File: src/rtl/counter_sweep_ctrl.sv
// Drives an 8-bit up/down counter through lo->hi->lo triangle sweeps for a programmed repetition count.
// Commands are accepted only in IDLE; abort returns to IDLE on the next edge.
module counter_sweep_ctrl #(
  parameter int WIDTH = 8,
  parameter int REP_W = 4
) (
  input  logic             clk,
  input  logic             reset,
  input  logic             cmd_valid,
  output logic             cmd_ready,
  input  logic [WIDTH-1:0] cmd_lo,
  input  logic [WIDTH-1:0] cmd_hi,
  input  logic [REP_W-1:0] cmd_reps,
  input  logic             abort,
  input  logic [WIDTH-1:0] count,
  output logic             cnt_enable,
  output logic             cnt_up_down,
  output logic             cnt_preload,
  output logic [WIDTH-1:0] cnt_data,
  output logic             busy,
  output logic             done,
  output logic             err,
  output logic [REP_W-1:0] sweeps_left
);

  typedef enum logic [2:0] {S_IDLE, S_LOAD, S_UP, S_DOWN, S_DONE} state_t;

  localparam logic [WIDTH-1:0] VAL_ONE = WIDTH'(1);
  localparam logic [REP_W-1:0] REP_ONE = REP_W'(1);

  state_t           state_q, state_d;
  logic [WIDTH-1:0] lo_q, lo_d, hi_q, hi_d;
  logic [REP_W-1:0] reps_q, reps_d, sweeps_q, sweeps_d;
  logic             en_q, en_d, ud_q, ud_d, pre_q, pre_d;
  logic             busy_q, busy_d, done_q, done_d, err_q, err_d;

  always_ff @(posedge clk or posedge reset) begin
    if (reset) begin
      state_q  <= S_IDLE;
      lo_q     <= '0;
      hi_q     <= '0;
      reps_q   <= '0;
      sweeps_q <= '0;
      en_q     <= 1'b0;
      ud_q     <= 1'b0;
      pre_q    <= 1'b0;
      busy_q   <= 1'b0;
      done_q   <= 1'b0;
      err_q    <= 1'b0;
    end else begin
      state_q  <= state_d;
      lo_q     <= lo_d;
      hi_q     <= hi_d;
      reps_q   <= reps_d;
      sweeps_q <= sweeps_d;
      en_q     <= en_d;
      ud_q     <= ud_d;
      pre_q    <= pre_d;
      busy_q   <= busy_d;
      done_q   <= done_d;
      err_q    <= err_d;
    end
  end

  always_comb begin
    state_d  = state_q;
    lo_d     = lo_q;
    hi_d     = hi_q;
    reps_d   = reps_q;
    sweeps_d = sweeps_q;
    en_d     = en_q;
    ud_d     = ud_q;
    pre_d    = pre_q;
    err_d    = 1'b0;
    case (state_q)
      S_IDLE: begin
        en_d  = 1'b0;
        pre_d = 1'b0;
        if (cmd_valid) begin
          if (cmd_lo < cmd_hi) begin
            lo_d     = cmd_lo;
            hi_d     = cmd_hi;
            reps_d   = cmd_reps;
            sweeps_d = cmd_reps;
            pre_d    = 1'b1;
            en_d     = 1'b1;
            state_d  = S_LOAD;
          end else begin
            err_d = 1'b1;
          end
        end
      end
      S_LOAD: begin
        pre_d   = 1'b0;
        ud_d    = 1'b1;
        en_d    = 1'b1;
        state_d = S_UP;
      end
      // Turn one step early: the counter lands on the bound on the same edge.
      S_UP: begin
        if (count >= hi_q - VAL_ONE) begin
          ud_d    = 1'b0;
          state_d = S_DOWN;
        end
      end
      S_DOWN: begin
        if (count <= lo_q + VAL_ONE) begin
          if (reps_q == '0) begin
            ud_d    = 1'b1;
            state_d = S_UP;
          end else if (sweeps_q == REP_ONE) begin
            en_d     = 1'b0;
            sweeps_d = '0;
            state_d  = S_DONE;
          end else begin
            sweeps_d = sweeps_q - REP_ONE;
            ud_d     = 1'b1;
            state_d  = S_UP;
          end
        end
      end
      S_DONE: begin
        en_d    = 1'b0;
        state_d = S_IDLE;
      end
      default: state_d = S_IDLE;
    endcase
    if (abort && (state_q == S_LOAD || state_q == S_UP || state_q == S_DOWN)) begin
      en_d     = 1'b0;
      pre_d    = 1'b0;
      sweeps_d = sweeps_q;
      state_d  = S_IDLE;
    end
    busy_d = (state_d != S_IDLE);
    done_d = (state_d == S_DONE);
  end

  always_comb begin
    cmd_ready   = (state_q == S_IDLE);
    cnt_enable  = en_q;
    cnt_up_down = ud_q;
    cnt_preload = pre_q;
    cnt_data    = lo_q;
    busy        = busy_q;
    done        = done_q;
    err         = err_q;
    sweeps_left = sweeps_q;
  end

endmodule

File: config.mk
export PLATFORM = asap7
export DESIGN_NAME = counter_sweep_ctrl
export DESIGN_NICKNAME = d
export VERILOG_FILES = /design/src/rtl/counter_sweep_ctrl.sv
export SDC_FILE = /design/constraint.sdc
export NUM_CORES = 1
export LEC_CHECK = 0
export ABC_AREA = 1
export BUFFER_PORTS_ARGS = -buffer_cell BUFx2_ASAP7_75t_R
export CAP_MARGIN = 20
export CELL_PAD_IN_SITES_DETAIL_PLACEMENT = 1
export CELL_PAD_IN_SITES_GLOBAL_PLACEMENT = 1
export CORE_ASPECT_RATIO = 0.8
export CORE_MARGIN = 0.75
export CORE_UTILIZATION = 40
export CORNER = TC
export CTS_CLUSTER_DIAMETER = 40
export CTS_CLUSTER_SIZE = 8
export DETAILED_ROUTE_END_ITERATION = 16
export PLACE_DENSITY_LB_ADDON = 0.1
export SETUP_SLACK_MARGIN = 50.0
export SLEW_MARGIN = 25
export SYNTH_ARGS = -nofsm -noshare
export SYNTH_HDL_FRONTEND = slang
export SYNTH_SLANG_ARGS = --single-unit
File: constraint.sdc
# times in ps, capacitances in fF
create_clock -name clk -period 480 [get_ports clk]
set_input_delay 24 -clock clk [delete_from_list [all_inputs] [get_ports clk]]
set_output_delay 24 -clock clk [all_outputs]
set_load 5 [all_outputs]
==> Word level (Yosys, flattened, before mapping) <==
Index checks and enable logic that the tools add are counted.
{ "op_classes": {"add_sub_neg": 3, "magnitude_cmp": 3, "n_eq_ne": 15, "muxes": 31, "n_bitwise": 1, "reduce_logical": 14} }
{ "op_table": {"columns": ["op", "count"], "rows": [
  ["3-bit two-way mux", 7],
  ["4-bit two-way mux", 5],
  ["1-bit two-way mux", 14],
  ["3-bit one-hot mux with 4 select lines", 1],
  ["3-bit by 2-bit inequality test with 1-bit output (second input constant)", 3],
  ["3-bit nonzero test", 3],
  ["8-bit by 1-bit adder with 8-bit output (second input constant)", 1],
  ["8-bit >= comparator", 1],
  ["8-bit less-or-equal comparator", 1],
  ["8-bit < comparator", 1],
  ["2-bit inequality test (second input constant)", 4],
  ["4-bit one-hot mux with 2 select lines", 1],
  ["4-bit AND reduction", 2],
  ["8-bit by 1-bit subtractor with 8-bit output (second input constant)", 1],
  ["3-bit by 2-bit == test with 1-bit output (second input constant)", 2],
  ["3-bit == test (second input constant)", 2],
  ["6-bit AND reduction", 1],
  ["5-bit nonzero test", 1],
  ["4-bit by 1-bit == test with 1-bit output (second input constant)", 1],
  ["4-bit zero test", 1],
  ["1-bit one-hot mux with 4 select lines", 1],
  ["4-bit by 1-bit subtractor with 4-bit output (second input constant)", 1],
  ["3-bit by 1-bit == test with 1-bit output (second input constant)", 1],
  ["3-bit zero test", 1],
  ["9 further kinds", 10]
]} }
{ "word_totals": {"ff_bits": 33, "input_bits": 32, "output_inout_bits": 19, "wordCells": 78} }

==> Longest topological paths before layout <==
Gate-level depths: netlist (run 1).
{ "logic_depth": {"word_depth": 7, "mapped_depth": 14, "ltp_nobuf": 14} }

==> Worst setup path before layout (run 1) <==
Ideal clock, no wire load.
{ "synth_path": {"path_type": "reg-to-reg", "from": "register lo_q[1], in the netlist cnt_data[1]", "to": "register sweeps_q[0], in the netlist sweeps_left[0]", "setup_time_ps": 8.7, "arrival_ps": 349.9, "t_required_ps": 471.3, "slack_ps": 121.4, "path_stages_with_launch": 14, "n_path_buf": 0, "period_less_slack_ps": 358.6, "path_cell_list": "DFFASRHQNx1 -> NOR2x2 -> NAND2x2 -> NOR2x1 -> AOI21x1 -> NOR2x2 -> XOR2x2 -> NOR2x2 -> NAND3x1 -> OAI21x1 -> NOR2x2 -> NOR2x2 -> NAND2x1 -> NAND2x2"} }
{ "synth_between": {"elab_chain_len": 4} }
{ "synth_lines": {"columns": ["item", "line_no", "rtl"], "rows": [
  ["start, declared", "32", "logic [WIDTH-1:0] lo_q, lo_d, hi_q, hi_d;"],
  ["start signal, assigned", "52", "lo_q <= lo_d;"],
  ["8-bit by 1-bit adder with 8-bit output", "107", "if (count <= lo_q + VAL_ONE) begin"],
  ["8-bit less-or-equal comparator", "107", null],
  ["2-bit inequality test (no source line)", null, null],
  ["6-bit AND reduction (no source line)", null, null],
  ["end signal, assigned", "55", "sweeps_q <= sweeps_d;"],
  ["end, declared", "33", "logic [REP_W-1:0] reps_q, reps_d, sweeps_q, sweeps_d;"]
]} }
Every way passes these cells.
A chain may end at the register's enable or synchronous reset.

==> Worst setup path after layout (run 1) <==
{ "layout_path": {"from": "register lo_q[3], in the netlist cnt_data[3]", "to": "register sweeps_q[0], in the netlist sweeps_left[0]"} }
The elaborated chain is that of the path after synthesis.

==> impl_metrics.yaml, run 1 <==
outcome:
  outcome: "complete, no violations"
hold_path:
  hold_path.class: "in -> async"
detailed_routing:
  routed_wl_um: 868
  avgViaCountPerCell: 6.22
  dr_total_vias: 2997
  detail_route.first_pass.iterations: 3
  routed_wire_length_per_instance_um: 1.80
  initialDrtViolationCount: 53
  drc: 0
  postRouteAntennaNets: 0
power_and_ir_drop:
  p_clk_share_pct: 9.4
  power_density_nw_per_um2: 13100
  net-switching-power_mw: 0.308
  ir_worst_vdd_mv: 3.49
  p_leak_nw: 30.1
  power.internal_mw: 0.313
  share_seq_of_total_power_pct: 25.3
  comb_power_share_pct: 65.3
  power_mw: 0.620
  p_sw_share_pct: 49.6
floorplanning:
  chipHeight_um: 10.4
  initial_core_util_pct: 41.2
  number_of_core_rows: 32
  design.die.area_um2: 130
  ioPinCount: 51
  core-area_um2: 95.2
  dieWidth_um: 12.6
logic_synthesis:
  post_synth_num_cell_types: 34
  synth_compound_area_share_pct: 22.6
  area_of_the_mapped_netlist_um2: 39.2
  synth_sequential_area_ratio_pct: 31.0
  post_synth.cell_area_avg_um2: 0.122
  synthXorXnorAreaFrac_pct: 4.54
  synth-seq-cells: 32
  post_synth_and_or_nand_nor_area_fraction_pct: 33.3
  yosys_warnings: 1
  number_of_instances_in_the_synthesized_netlist: 321
  synth_comb_area_leader: "simple AND/OR/NAND/NOR gates"
  post_synthesis_share_of_cell_area_spent_on_full_adders_half_adders_and_majority_gates_pct: 0.670
clock_network:
  h-tree-depth: 2
  clk_pin_slew_ps: 22
  tritoncts_num_sinks: 32
  clock_tree.root_cell: "BUFx4_ASAP7_75t_R"
  clk_latency_ps: 55
  number_of_cts_inserted_buffers: 5
  clock_tree.buffer_depth: 2
  postCtsResizedCells: 0
  cts_tree: "built"
grt:
  first_global_vias: 2960
  grt_most_used_layer: "M2"
  m4_track_usage_gr_pct: 2.34
  grt_use_total_pct: 8.51
  grt.m3_usage_pct: 15.6
  gr-total-overflow: 0
  global_route.usage.m2_pct: 21.7
  grt_start_max_net_pins: 33
  grt_pass1_wl_um: 1430
setup_path:
  path_class: "reg -> reg"
  start_kind: "flip-flop"
  type_of_destination_of_the_critical_path: "flip-flop"
  worst-endpoint-required_ps: 518
  critical_path_peak_fanout: 6
  cp.arrival_ps: 424
finish:
  nFillCells: 719
  sequential_cell_area_um2: 12.1
  number_of_antenna_diodes: 0
  area_growth_pct: 21.3
  combined_area_of_the_multi_input_logic_cells_um2: 23.9
  finalNetCount: 449
  layout_cell_share_with_drive_strength_beyond_1_pct: 28.2
sta:
  finalSetupViolCount: 0
  rsz0062_at_grt: "false"
  finalCriticalPeriod_ps: 386
  hold_fails_final_rpt: 0
  finClkSkew_ps: 3.30
  clock.fmax_mhz: 2590
  max_slew.worst_pin.slew_ps: 133
  fin_setup_tns_ps: 0
  final-max-slew-violation-count: 0
  fin_crit_sh_pct: 80.4
  worst_slew_margin_rel_pct: 58.3
placed_design:
  place_congestion: 0.547
  numPortBuffers: 50
  place_hpwl_um: 718
flow_run:
  timing.max_cap.violations: 0
## stage by stage
step           setup slack (ps)  cell area [um2]  hold WS (ps)  util, %  cells
5_1_grt                    73.4             47.5         0.359     49.9    482
2_1_floorplan               121             40.5          20.4        -    352
3_3_place_gp                106             45.9          45.8     48.3    464
6_report                   94.2             47.5         0.534     49.9    482
4_1_cts                    92.4             47.5         0.542     49.9    482
3_5_place_dp               93.8             45.9          45.6     48.3    464
## per-layer routing
metal	routed length [um]	part of all wire [%]	vias up
M7	0	0	-
M6	0	0	0
M5	22	2.5	0
M4	58	6.7	32
M3	395	46	119
M2	391	45	1657
M1	-	-	1189
## cell families after synthesis
logic type      Yosys count
buf+inv                  66
other cells               1
xor+xnor                 11
fa+ha+maj                 2
simple gates            126
flops                    32
compound gates           83
## worst max-delay path: stages (launching register included)
cell,delay [ps]
DFFASRHQNx1_ASAP7_75t_R,80
NOR2x2_ASAP7_75t_R,29
NAND3x2_ASAP7_75t_R,37
XOR2x1_ASAP7_75t_R,35
NAND2x1_ASAP7_75t_R,21
AO21x1_ASAP7_75t_R,31
INVx1_ASAP7_75t_R,14
OAI21x1_ASAP7_75t_R,12
OAI21x1_ASAP7_75t_R,27
NOR2x2_ASAP7_75t_R,25
NOR2x2_ASAP7_75t_R,23
NAND2x1_ASAP7_75t_R,17
NAND2x2_ASAP7_75t_R,14
## worst paths after layout
kind / start / endpoint / slack, ps / depth (start not counted)
max reg2reg: cnt_data[3]$_DFFE_PP0P_ / sweeps_left[0]$_DFFE_PP0P_ / 94 / 12
max in group asynchronous: reset / cnt_enable$_DFFE_PP0P_ / 449 / 3
max: cnt_data[3]$_DFFE_PP0P_ / sweeps_left[0]$_DFFE_PP0P_ / 94 / 12
min reg2reg: cnt_up_down$_DFFE_PP0P_ / cnt_up_down$_DFFE_PP0P_ / 66 / 3
min in group clk: cmd_lo[0] / cnt_data[0]$_DFFE_PP0P_ / 2 / 3
min: reset / reps_q[0]$_DFFE_PP0P_ / 0.5 / 3
## sequential cells by signal, summed over array words and instances, names as in the netlist
name and cells:
cnt_data 8, reps_q 4, cnt_preload 1, cnt_enable 1, err 1, state_q 2, sweeps_left 4, cnt_up_down 1
done 1, hi_q 8, busy 1
## cells in the final DEF, fill, tap and decap left out, drive strengths merged, types with 3 or more instances in the layout
cell | synthesis | routed
AOI21 | 14 | 14
OA21 | 3 | 3
DFFASRHQN | 32 | 32
AO22 | 3 | 3
BUF | 5 | 70
NAND3 | 8 | 8
OAI21 | 18 | 18
NOR2 | 35 | 35
AND3 | 21 | 21
AO21 | 36 | 36
AND2 | 9 | 9
INV | 61 | 62
NAND2 | 43 | 43
TIEHI | 1 | 32
XOR2 | 11 | 11
NOR3 | 5 | 5
## synth_stat cells
cell | number | area share (%)
AO22x1_ASAP7_75t_R | 3 | 1.0
XOR2x1_ASAP7_75t_R | 1 | 0.45
TIEHIx1_ASAP7_75t_R | 1 | 0.11
OR4x1_ASAP7_75t_R | 1 | 0.26
NOR3x2_ASAP7_75t_R | 1 | 0.74
OR3x1_ASAP7_75t_R | 1 | 0.22
NAND3x2_ASAP7_75t_R | 2 | 1.5
NOR2x1_ASAP7_75t_R | 29 | 6.5
OA22x2_ASAP7_75t_R | 1 | 0.37
NOR3x1_ASAP7_75t_R | 4 | 1.6
AOI22x1_ASAP7_75t_R | 1 | 0.37
OA21x2_ASAP7_75t_R | 3 | 0.78
BUFx2_ASAP7_75t_R | 5 | 0.93
OAI22x1_ASAP7_75t_R | 2 | 0.74
DFFASRHQNx1_ASAP7_75t_R | 32 | 31
INVx1_ASAP7_75t_R | 57 | 6.4
AND4x1_ASAP7_75t_R | 1 | 0.26
INVx2_ASAP7_75t_R | 4 | 0.60
OA211x2_ASAP7_75t_R | 2 | 0.60
XOR2x2_ASAP7_75t_R | 10 | 4.1
NOR2x2_ASAP7_75t_R | 6 | 2.2
OAI21x1_ASAP7_75t_R | 18 | 5.4
OR2x2_ASAP7_75t_R | 2 | 0.45
NAND3x1_ASAP7_75t_R | 6 | 2.5
NAND2x1_ASAP7_75t_R | 38 | 8.5
AO21x1_ASAP7_75t_R | 36 | 8.0
AO221x1_ASAP7_75t_R | 1 | 0.37
MAJx2_ASAP7_75t_R | 2 | 0.67
AOI211x1_ASAP7_75t_R | 1 | 0.45
AOI21x1_ASAP7_75t_R | 14 | 4.2
NAND2x2_ASAP7_75t_R | 5 | 1.9
AO32x1_ASAP7_75t_R | 1 | 0.30
AND3x1_ASAP7_75t_R | 21 | 4.7
AND2x2_ASAP7_75t_R | 9 | 2.0
## power by group through the flow
stage | logic, mW | clock network [mW] | registers [mW]
floorplan | 0.348 | 0 | 0.155
global placement | 0.402 | 0 | 0.159
detailed placement | 0.406 | 0 | 0.160
CTS | 0.409 | 0.0595 | 0.157
global route | 0.429 | 0.0625 | 0.160
finish | 0.405 | 0.0583 | 0.157
## what timing repair did
item,CTS,global route
hold endpoints to repair,10,0
hold buffers,10,0
setup buffers,0,0
setup endpoints to repair,0,0
## cell type report
type,count,share of cell area (%)
tie,32,2.95
inverter,61,5.74
sequential,32,25.5
clock buffer,7,1.60
tap,64,3.93
timing repair buffer,63,9.76
multi-input combinational,222,50.3
clock inverter,1,0.184
No activity file was read; power rests on OpenSTA's default activity.
==> run 2: changes to the inputs <==
Clock period 480 ps to 360 ps, I/O delays scaled along.
==> run 2 against run 1 <==
  * The flow now finishes with violations (negative hold slack, negative setup slack)
  * Worst setup slack got worse by 99 ps
  * Global-route usage is 0.20 points higher
  * Final area grew 6.4%
  * Clock power rose by 33%
  * Combinational power grew 45%
  * Core utilization increased by 3.2 points
  * Non-clock buffer count is 31 higher
  * Register-to-register slack worse by 99 ps
  * Critical path depth stayed put
  * Sequential share of layout area down 1.5 points
  * Final cell count up 6.4%
==> impl_metrics.yaml, run 2 (synthesis gave the netlist of run 1 again) <==
finish:
  nFillCells: 741
  postLayoutCellArea_um2: 50.5
  layout_common_cells: "BUFx2_ASAP7_75t_R, INVx1_ASAP7_75t_R, AO21x1_ASAP7_75t_R"
  area_growth_pct: 29.0
  layout_cell_share_with_drive_strength_beyond_1_pct: 35.0
  number_of_antenna_diodes: 0
  finalNetCount: 480
  layout.cells.most_common: "BUFx2_ASAP7_75t_R"
setup_path:
  worst_path_bufs_invs: 2
  start_kind: "flip-flop"
  path_class: "reg -> reg"
  worst_path_max_delay_cell: "DFFASRHQNx1_ASAP7_75t_R"
  worstReg2RegStart: "cnt_data[0]$_DFFE_PP0P_"
  path_delay_family: "simple AND/OR/NAND/NOR gates"
  worst_path_largest_cell_delay_ps: 72
  critical_path_peak_fanout: 5
  crit_path_frequent_cell: "NAND3x2_ASAP7_75t_R"
  worst-endpoint-required_ps: 398
  setup.worst_path.start: "cnt_data[0]$_DFFE_PP0P_"
  path_cells: "NOR2x2, NAND3x2, XOR2x1, NOR2x1, INVx2, NAND3x2, BUFx3, NOR3x1, AOI21x1, AO21x2, NAND2x1, NAND2x2"
  type_of_destination_of_the_critical_path: "flip-flop"
  cp.arrival_ps: 403
power_and_ir_drop:
  p_clk_share_pct: 8.9
  share_seq_of_total_power_pct: 23.5
  power_mw: 0.869
  ir_worst_vdd_mv: 5.75
  p_leak_nw: 34.4
  comb_power_share_pct: 67.6
  power_density_nw_per_um2: 17200
  p_sw_share_pct: 48.6
  net-switching-power_mw: 0.422
  power.internal_mw: 0.447
clock_network:
  clock_tree.buffer_depth: 2
  clk_pin_slew_ps: 23
  tritoncts_num_sinks: 32
  clock_tree.root_cell: "BUFx4_ASAP7_75t_R"
  cts_tree: "built"
  number_of_cts_inserted_buffers: 5
  h-tree-depth: 2
  clk_latency_ps: 56
sta:
  final-max-slew-violation-count: 0
  clock.fmax_mhz: 2740
  finClkSkew_ps: 3.50
  rsz0062_at_grt: "true"
  finalCriticalPeriod_ps: 365
  max_slew.worst_pin.slew_ps: 173
  postLayoutSetupSlackWorst_ps: -4.81
  worst_slew_margin_rel_pct: 45.8
  worst_hold_slack_ps: -1.87
  hold_fails_final_rpt: 5
  finalSetupViolCount: 2
  fin_crit_sh_pct: 101
floorplanning:
  dieWidth_um: 12.6
  ioPinCount: 51
  initial_core_util_pct: 41.2
  design.die.area_um2: 130
  number_of_core_rows: 32
  core-area_um2: 95.2
  chipHeight_um: 10.4
detailed_routing:
  routed_wl_um: 891
  detailroute.wirelength.m4_um: 46
  dr_total_vias: 3131
  drc: 0
  postRouteAntennaNets: 0
  initialDrtViolationCount: 45
  routed_wire_length_per_instance_um: 1.74
  detail_route.first_pass.iterations: 2
  avgViaCountPerCell: 6.10
  m3_length_um: 425
  wl_m2_um: 404
placed_design:
  post_dp_cell_area_um2: 47.0
  numPortBuffers: 50
  place_congestion: 0.542
  place_hpwl_um: 733
grt:
  first_global_vias: 3160
  grt_pass1_wl_um: 1480
  grt_use_total_pct: 8.71
  gr-total-overflow: 0
  grt_start_max_net_pins: 20
flow_run:
  timing.max_cap.violations: 0
hold_path:
  hold_path.class: "in -> async"
outcome:
  outcome: "finished with violations"
  failed_checks: "negative hold slack, negative setup slack"
==> run 2: power by group through the flow <==
stage / sequential (mW) / combinational (mW) / clock, mW
after floorplan: 0.208 / 0.464 / 0
after global placement: 0.207 / 0.564 / 0
after detailed placement: 0.208 / 0.570 / 0
after CTS: 0.205 / 0.588 / 0.0783
after global routing: 0.209 / 0.620 / 0.0835
final: 0.204 / 0.588 / 0.0773
==> run 2: what timing repair did <==
| item | CTS | global route |
|---|---|---|
| hold endpoints to repair | 18 | 0 |
| setup endpoints to repair | 9 | 9 |
| hold buffers | 22 | 0 |
| setup buffers | 5 | 2 |
| gates resized for setup | 5 | 3 |
| pin swaps | 8 | 3 |
==> run 2: routing by layer <==
metal / up-vias / share of wire, % / GRT usage (%)
M1: 1251 / - / -
M2: 1722 / 45 / 21.5
M3: 125 / 48 / 17.0
M4: 33 / 5.2 / 2.13
M5: 0 / 1.7 / 1.54
M6: 0 / 0 / 0
M7: - / 0 / 0
==> run 2: final timing paths <==
path | to | slack, ps | depth (start not counted)
max | sweeps_left[0]$_DFFE_PP0P_ | -5 | 12
min | err$_DFF_PP0_ | -2 | 2
max reg2reg | sweeps_left[0]$_DFFE_PP0P_ | -5 | 12
min reg2reg | cnt_up_down$_DFFE_PP0P_ | 67 | 3
max in group asynchronous | hi_q[6]$_DFFE_PP0P_ | 260 | 3
min in group clk | hi_q[3]$_DFFE_PP0P_ | 2 | 3
==> run 2: final cells by class <==
cell class | count | area, um2 | share of cell area [%]
multi-input cells | 222 | 24.3 | 48.1
flip-flops and latches | 32 | 12.1 | 24.0
repair buffers | 94 | 7.23 | 14.3
inverters | 61 | 2.74 | 5.42
well taps | 64 | 1.87 | 3.69
tie cells | 32 | 1.40 | 2.77
clock buffers | 7 | 0.758 | 1.50
clock inverters | 1 | 0.0875 | 0.173
==> run 2: metrics by stage <==
step | util (%) | cells | setup slack [ps] | hold WS [ps] | setup TNS, ps
6_report | 53.1 | 513 | -4.81 | -1.87 | -9.11
5_1_grt | 53.1 | 513 | -16.3 | 0.228 | -107
4_1_cts | 52.7 | 511 | -1.06 | 0.349 | -1.89
3_5_place_dp | 49.4 | 476 | -1.42 | 39.1 | -3.77
3_3_place_gp | 49.4 | 476 | 5.34 | 39.2 | 0
2_1_floorplan | - | 352 | 4.21 | 14.4 | 0
==> run 3: changes to the inputs <==
==> constraint.sdc (replaced) <==
# times in ps, capacitances in fF
create_clock -name clk -period 360 [get_ports clk]
set_input_delay 54 -clock clk [delete_from_list [all_inputs] [get_ports clk]]
set_output_delay 54 -clock clk [all_outputs]
set_load 5 [all_outputs]
==> run 3 against run 2 <==
  * Sequential cell count unchanged
  * Core utilization shrank 2.4 points
  * Critical path depth rose by 2
  * The run now ends clean
  * Critical endpoint unchanged
  * Clock skew is 0.68 ps lower
  * Via count decreased by 3.8%
  * Final area shrank 4.6%
  * Sequential share of layout area is 1.2 points higher
  * Final cell count decreased by 5.3%
  * Clock power fell by 3%
  * Register-to-register slack better by 6 ps
  * Sequential power is essentially flat
==> impl_metrics.yaml, run 3 (synthesis gave the netlist of run 1 again) <==
sta:
  final-max-slew-violation-count: 0
  finalSetupViolCount: 0
  worst_slew_margin_rel_pct: 64.3
  rsz0062_at_grt: "true"
  finClkSkew_ps: 2.83
  fin_crit_sh_pct: 99.7
  clock.fmax_mhz: 2790
  max_slew.worst_pin.slew_ps: 114
  hold_fails_final_rpt: 0
  finalCriticalPeriod_ps: 359
floorplanning:
  core-area_um2: 95.2
  design.die.area_um2: 130
  ioPinCount: 51
  chipHeight_um: 10.4
  number_of_core_rows: 32
  dieWidth_um: 12.6
  initial_core_util_pct: 41.2
placed_design:
  numPortBuffers: 50
  place_congestion: 0.545
  dp_cells: 477
  place_hpwl_um: 732
flow_run:
  timing.max_cap.violations: 0
clock_network:
  clk_latency_ps: 54
  clock_tree.buffer_depth: 2
  tritoncts_num_sinks: 32
  cts_tree: "built"
  clk_pin_slew_ps: 21
  clock_tree.root_cell: "BUFx4_ASAP7_75t_R"
  h-tree-depth: 2
  cts-hold-fix-buffers: 0
  number_of_cts_inserted_buffers: 5
grt:
  grt_use_total_pct: 8.29
  gr-total-overflow: 0
  grt_start_max_net_pins: 33
  grt_pass1_wl_um: 1410
  first_global_vias: 2983
finish:
  number_of_antenna_diodes: 0
  finalNonFillerCells: 486
  layout_cell_share_with_drive_strength_beyond_1_pct: 29.6
  layout.cells.most_common: "INVx1_ASAP7_75t_R"
  layout_common_cells: "INVx1_ASAP7_75t_R, BUFx2_ASAP7_75t_R, NAND2x1_ASAP7_75t_R"
  nFillCells: 756
  finalNetCount: 454
  combined_area_of_the_multi_input_logic_cells_um2: 24.1
  sequential_cell_area_um2: 12.1
  area_growth_pct: 23.1
setup_path:
  crit_path_frequent_cell: "NOR2x2_ASAP7_75t_R"
  worstReg2RegStart: "cnt_data[0]$_DFFE_PP0P_"
  start_kind: "flip-flop"
  path_cells: "BUFx3, XOR2x2, NOR2x2, NOR2x1, NAND2x1, AOI21x1, INVx1, NOR2x1, NAND3x1, OAI21x1, NOR2x2, NOR2x2, NAND2x1, NAND2x2"
  worst_path_max_delay_cell: "DFFASRHQNx1_ASAP7_75t_R"
  path_class: "reg -> reg"
  worst_path_largest_cell_delay_ps: 72
  worst_r2r_path_depth: 14
  type_of_destination_of_the_critical_path: "flip-flop"
  critical_path_peak_fanout: 4
  cp.arrival_ps: 396
  setup.worst_path.start: "cnt_data[0]$_DFFE_PP0P_"
  worst-endpoint-required_ps: 398
outcome:
  outcome: "complete, no violations"
detailed_routing:
  initialDrtViolationCount: 75
  routed_wire_length_per_instance_um: 1.78
  drc: 0
  routed_wl_um: 865
  detail_route.first_pass.iterations: 2
  avgViaCountPerCell: 6.20
  postRouteAntennaNets: 0
  dr_total_vias: 3013
power_and_ir_drop:
  p_leak_nw: 31.6
  ir_worst_vdd_mv: 6.12
  power_mw: 0.855
  power_density_nw_per_um2: 17700
hold_path:
  hold_path_startpoint: "abort"
  min_path_cells: 2
  hold_path.class: "in -> reg"
run 3: repair_timing:
| item | in CTS | in global routing |
|---|---|---|
| pin swaps | 5 | 8 |
| setup buffers | 1 | 1 |
| setup endpoints to repair | 9 | 9 |
| resized for setup | 2 | 1 |
| gates cloned | 0 | 0 |
run 3: path summary, 6_finish.rpt:
check	end	slack (ps)
min in group asynchronous	reps_q[1]$_DFFE_PP0P_	33
setup reg to reg	sweeps_left[0]$_DFFE_PP0P_	1
setup / recovery	sweeps_left[0]$_DFFE_PP0P_	1
hold / removal	busy$_DFF_PP0_	15
hold reg to reg	cnt_up_down$_DFFE_PP0P_	68
max in group asynchronous	cnt_data[5]$_DFFE_PP0P_	299
run 3: cell type report:
class	instances	share of cell area [%]
Tap cell	64	3.87
Tie cell	32	2.90
Sequential cell	32	25.2
Multi-Input combinational cell	222	49.9
Inverter	61	5.68
Clock buffer	7	1.63
Timing Repair Buffer	68	10.8
run 3: through the flow:
step / setup slack [ps] / utilization, % / cell area (um2) / hold WS (ps) / TNS (ps)
2_1_floorplan: 4.21 / - / 40.6 / 50.4 / 0
3_3_place_gp: 6.10 / 49.5 / 47.1 / 67.3 / 0
3_5_place_dp: 1.36 / 49.5 / 47.1 / 68.5 / 0
4_1_cts: -0.893 / 50.5 / 48.1 / 14.4 / -2.51
5_1_grt: -11.0 / 50.7 / 48.2 / 12.7 / -60.9
6_report: 1.13 / 50.7 / 48.2 / 15.1 / 0
run 3: power breakdown:
| part | internal [mW] | switching, mW |
|---|---|---|
| Clock | 0.0395 | 0.0358 |
| Combinational | 0.234 | 0.341 |
| Sequential | 0.165 | 0.0395 |
run 3: worst max-delay path: cells and delay by family, from the launching register on:
family,cells,cell delay (ps)
buffers and inverters,2,42
flip-flops,1,72
AO/OA/AOI/OAI,2,36
AND/OR/NAND/NOR,9,149
XOR/XNOR,1,39
run 3: layer usage:
layer / track usage, % / wire length (um)
M7: 0 / 0
M6: 0 / 0
M5: 1.54 / 18
M4: 2.25 / 62
M3: 15.5 / 391
M2: 21.0 / 392
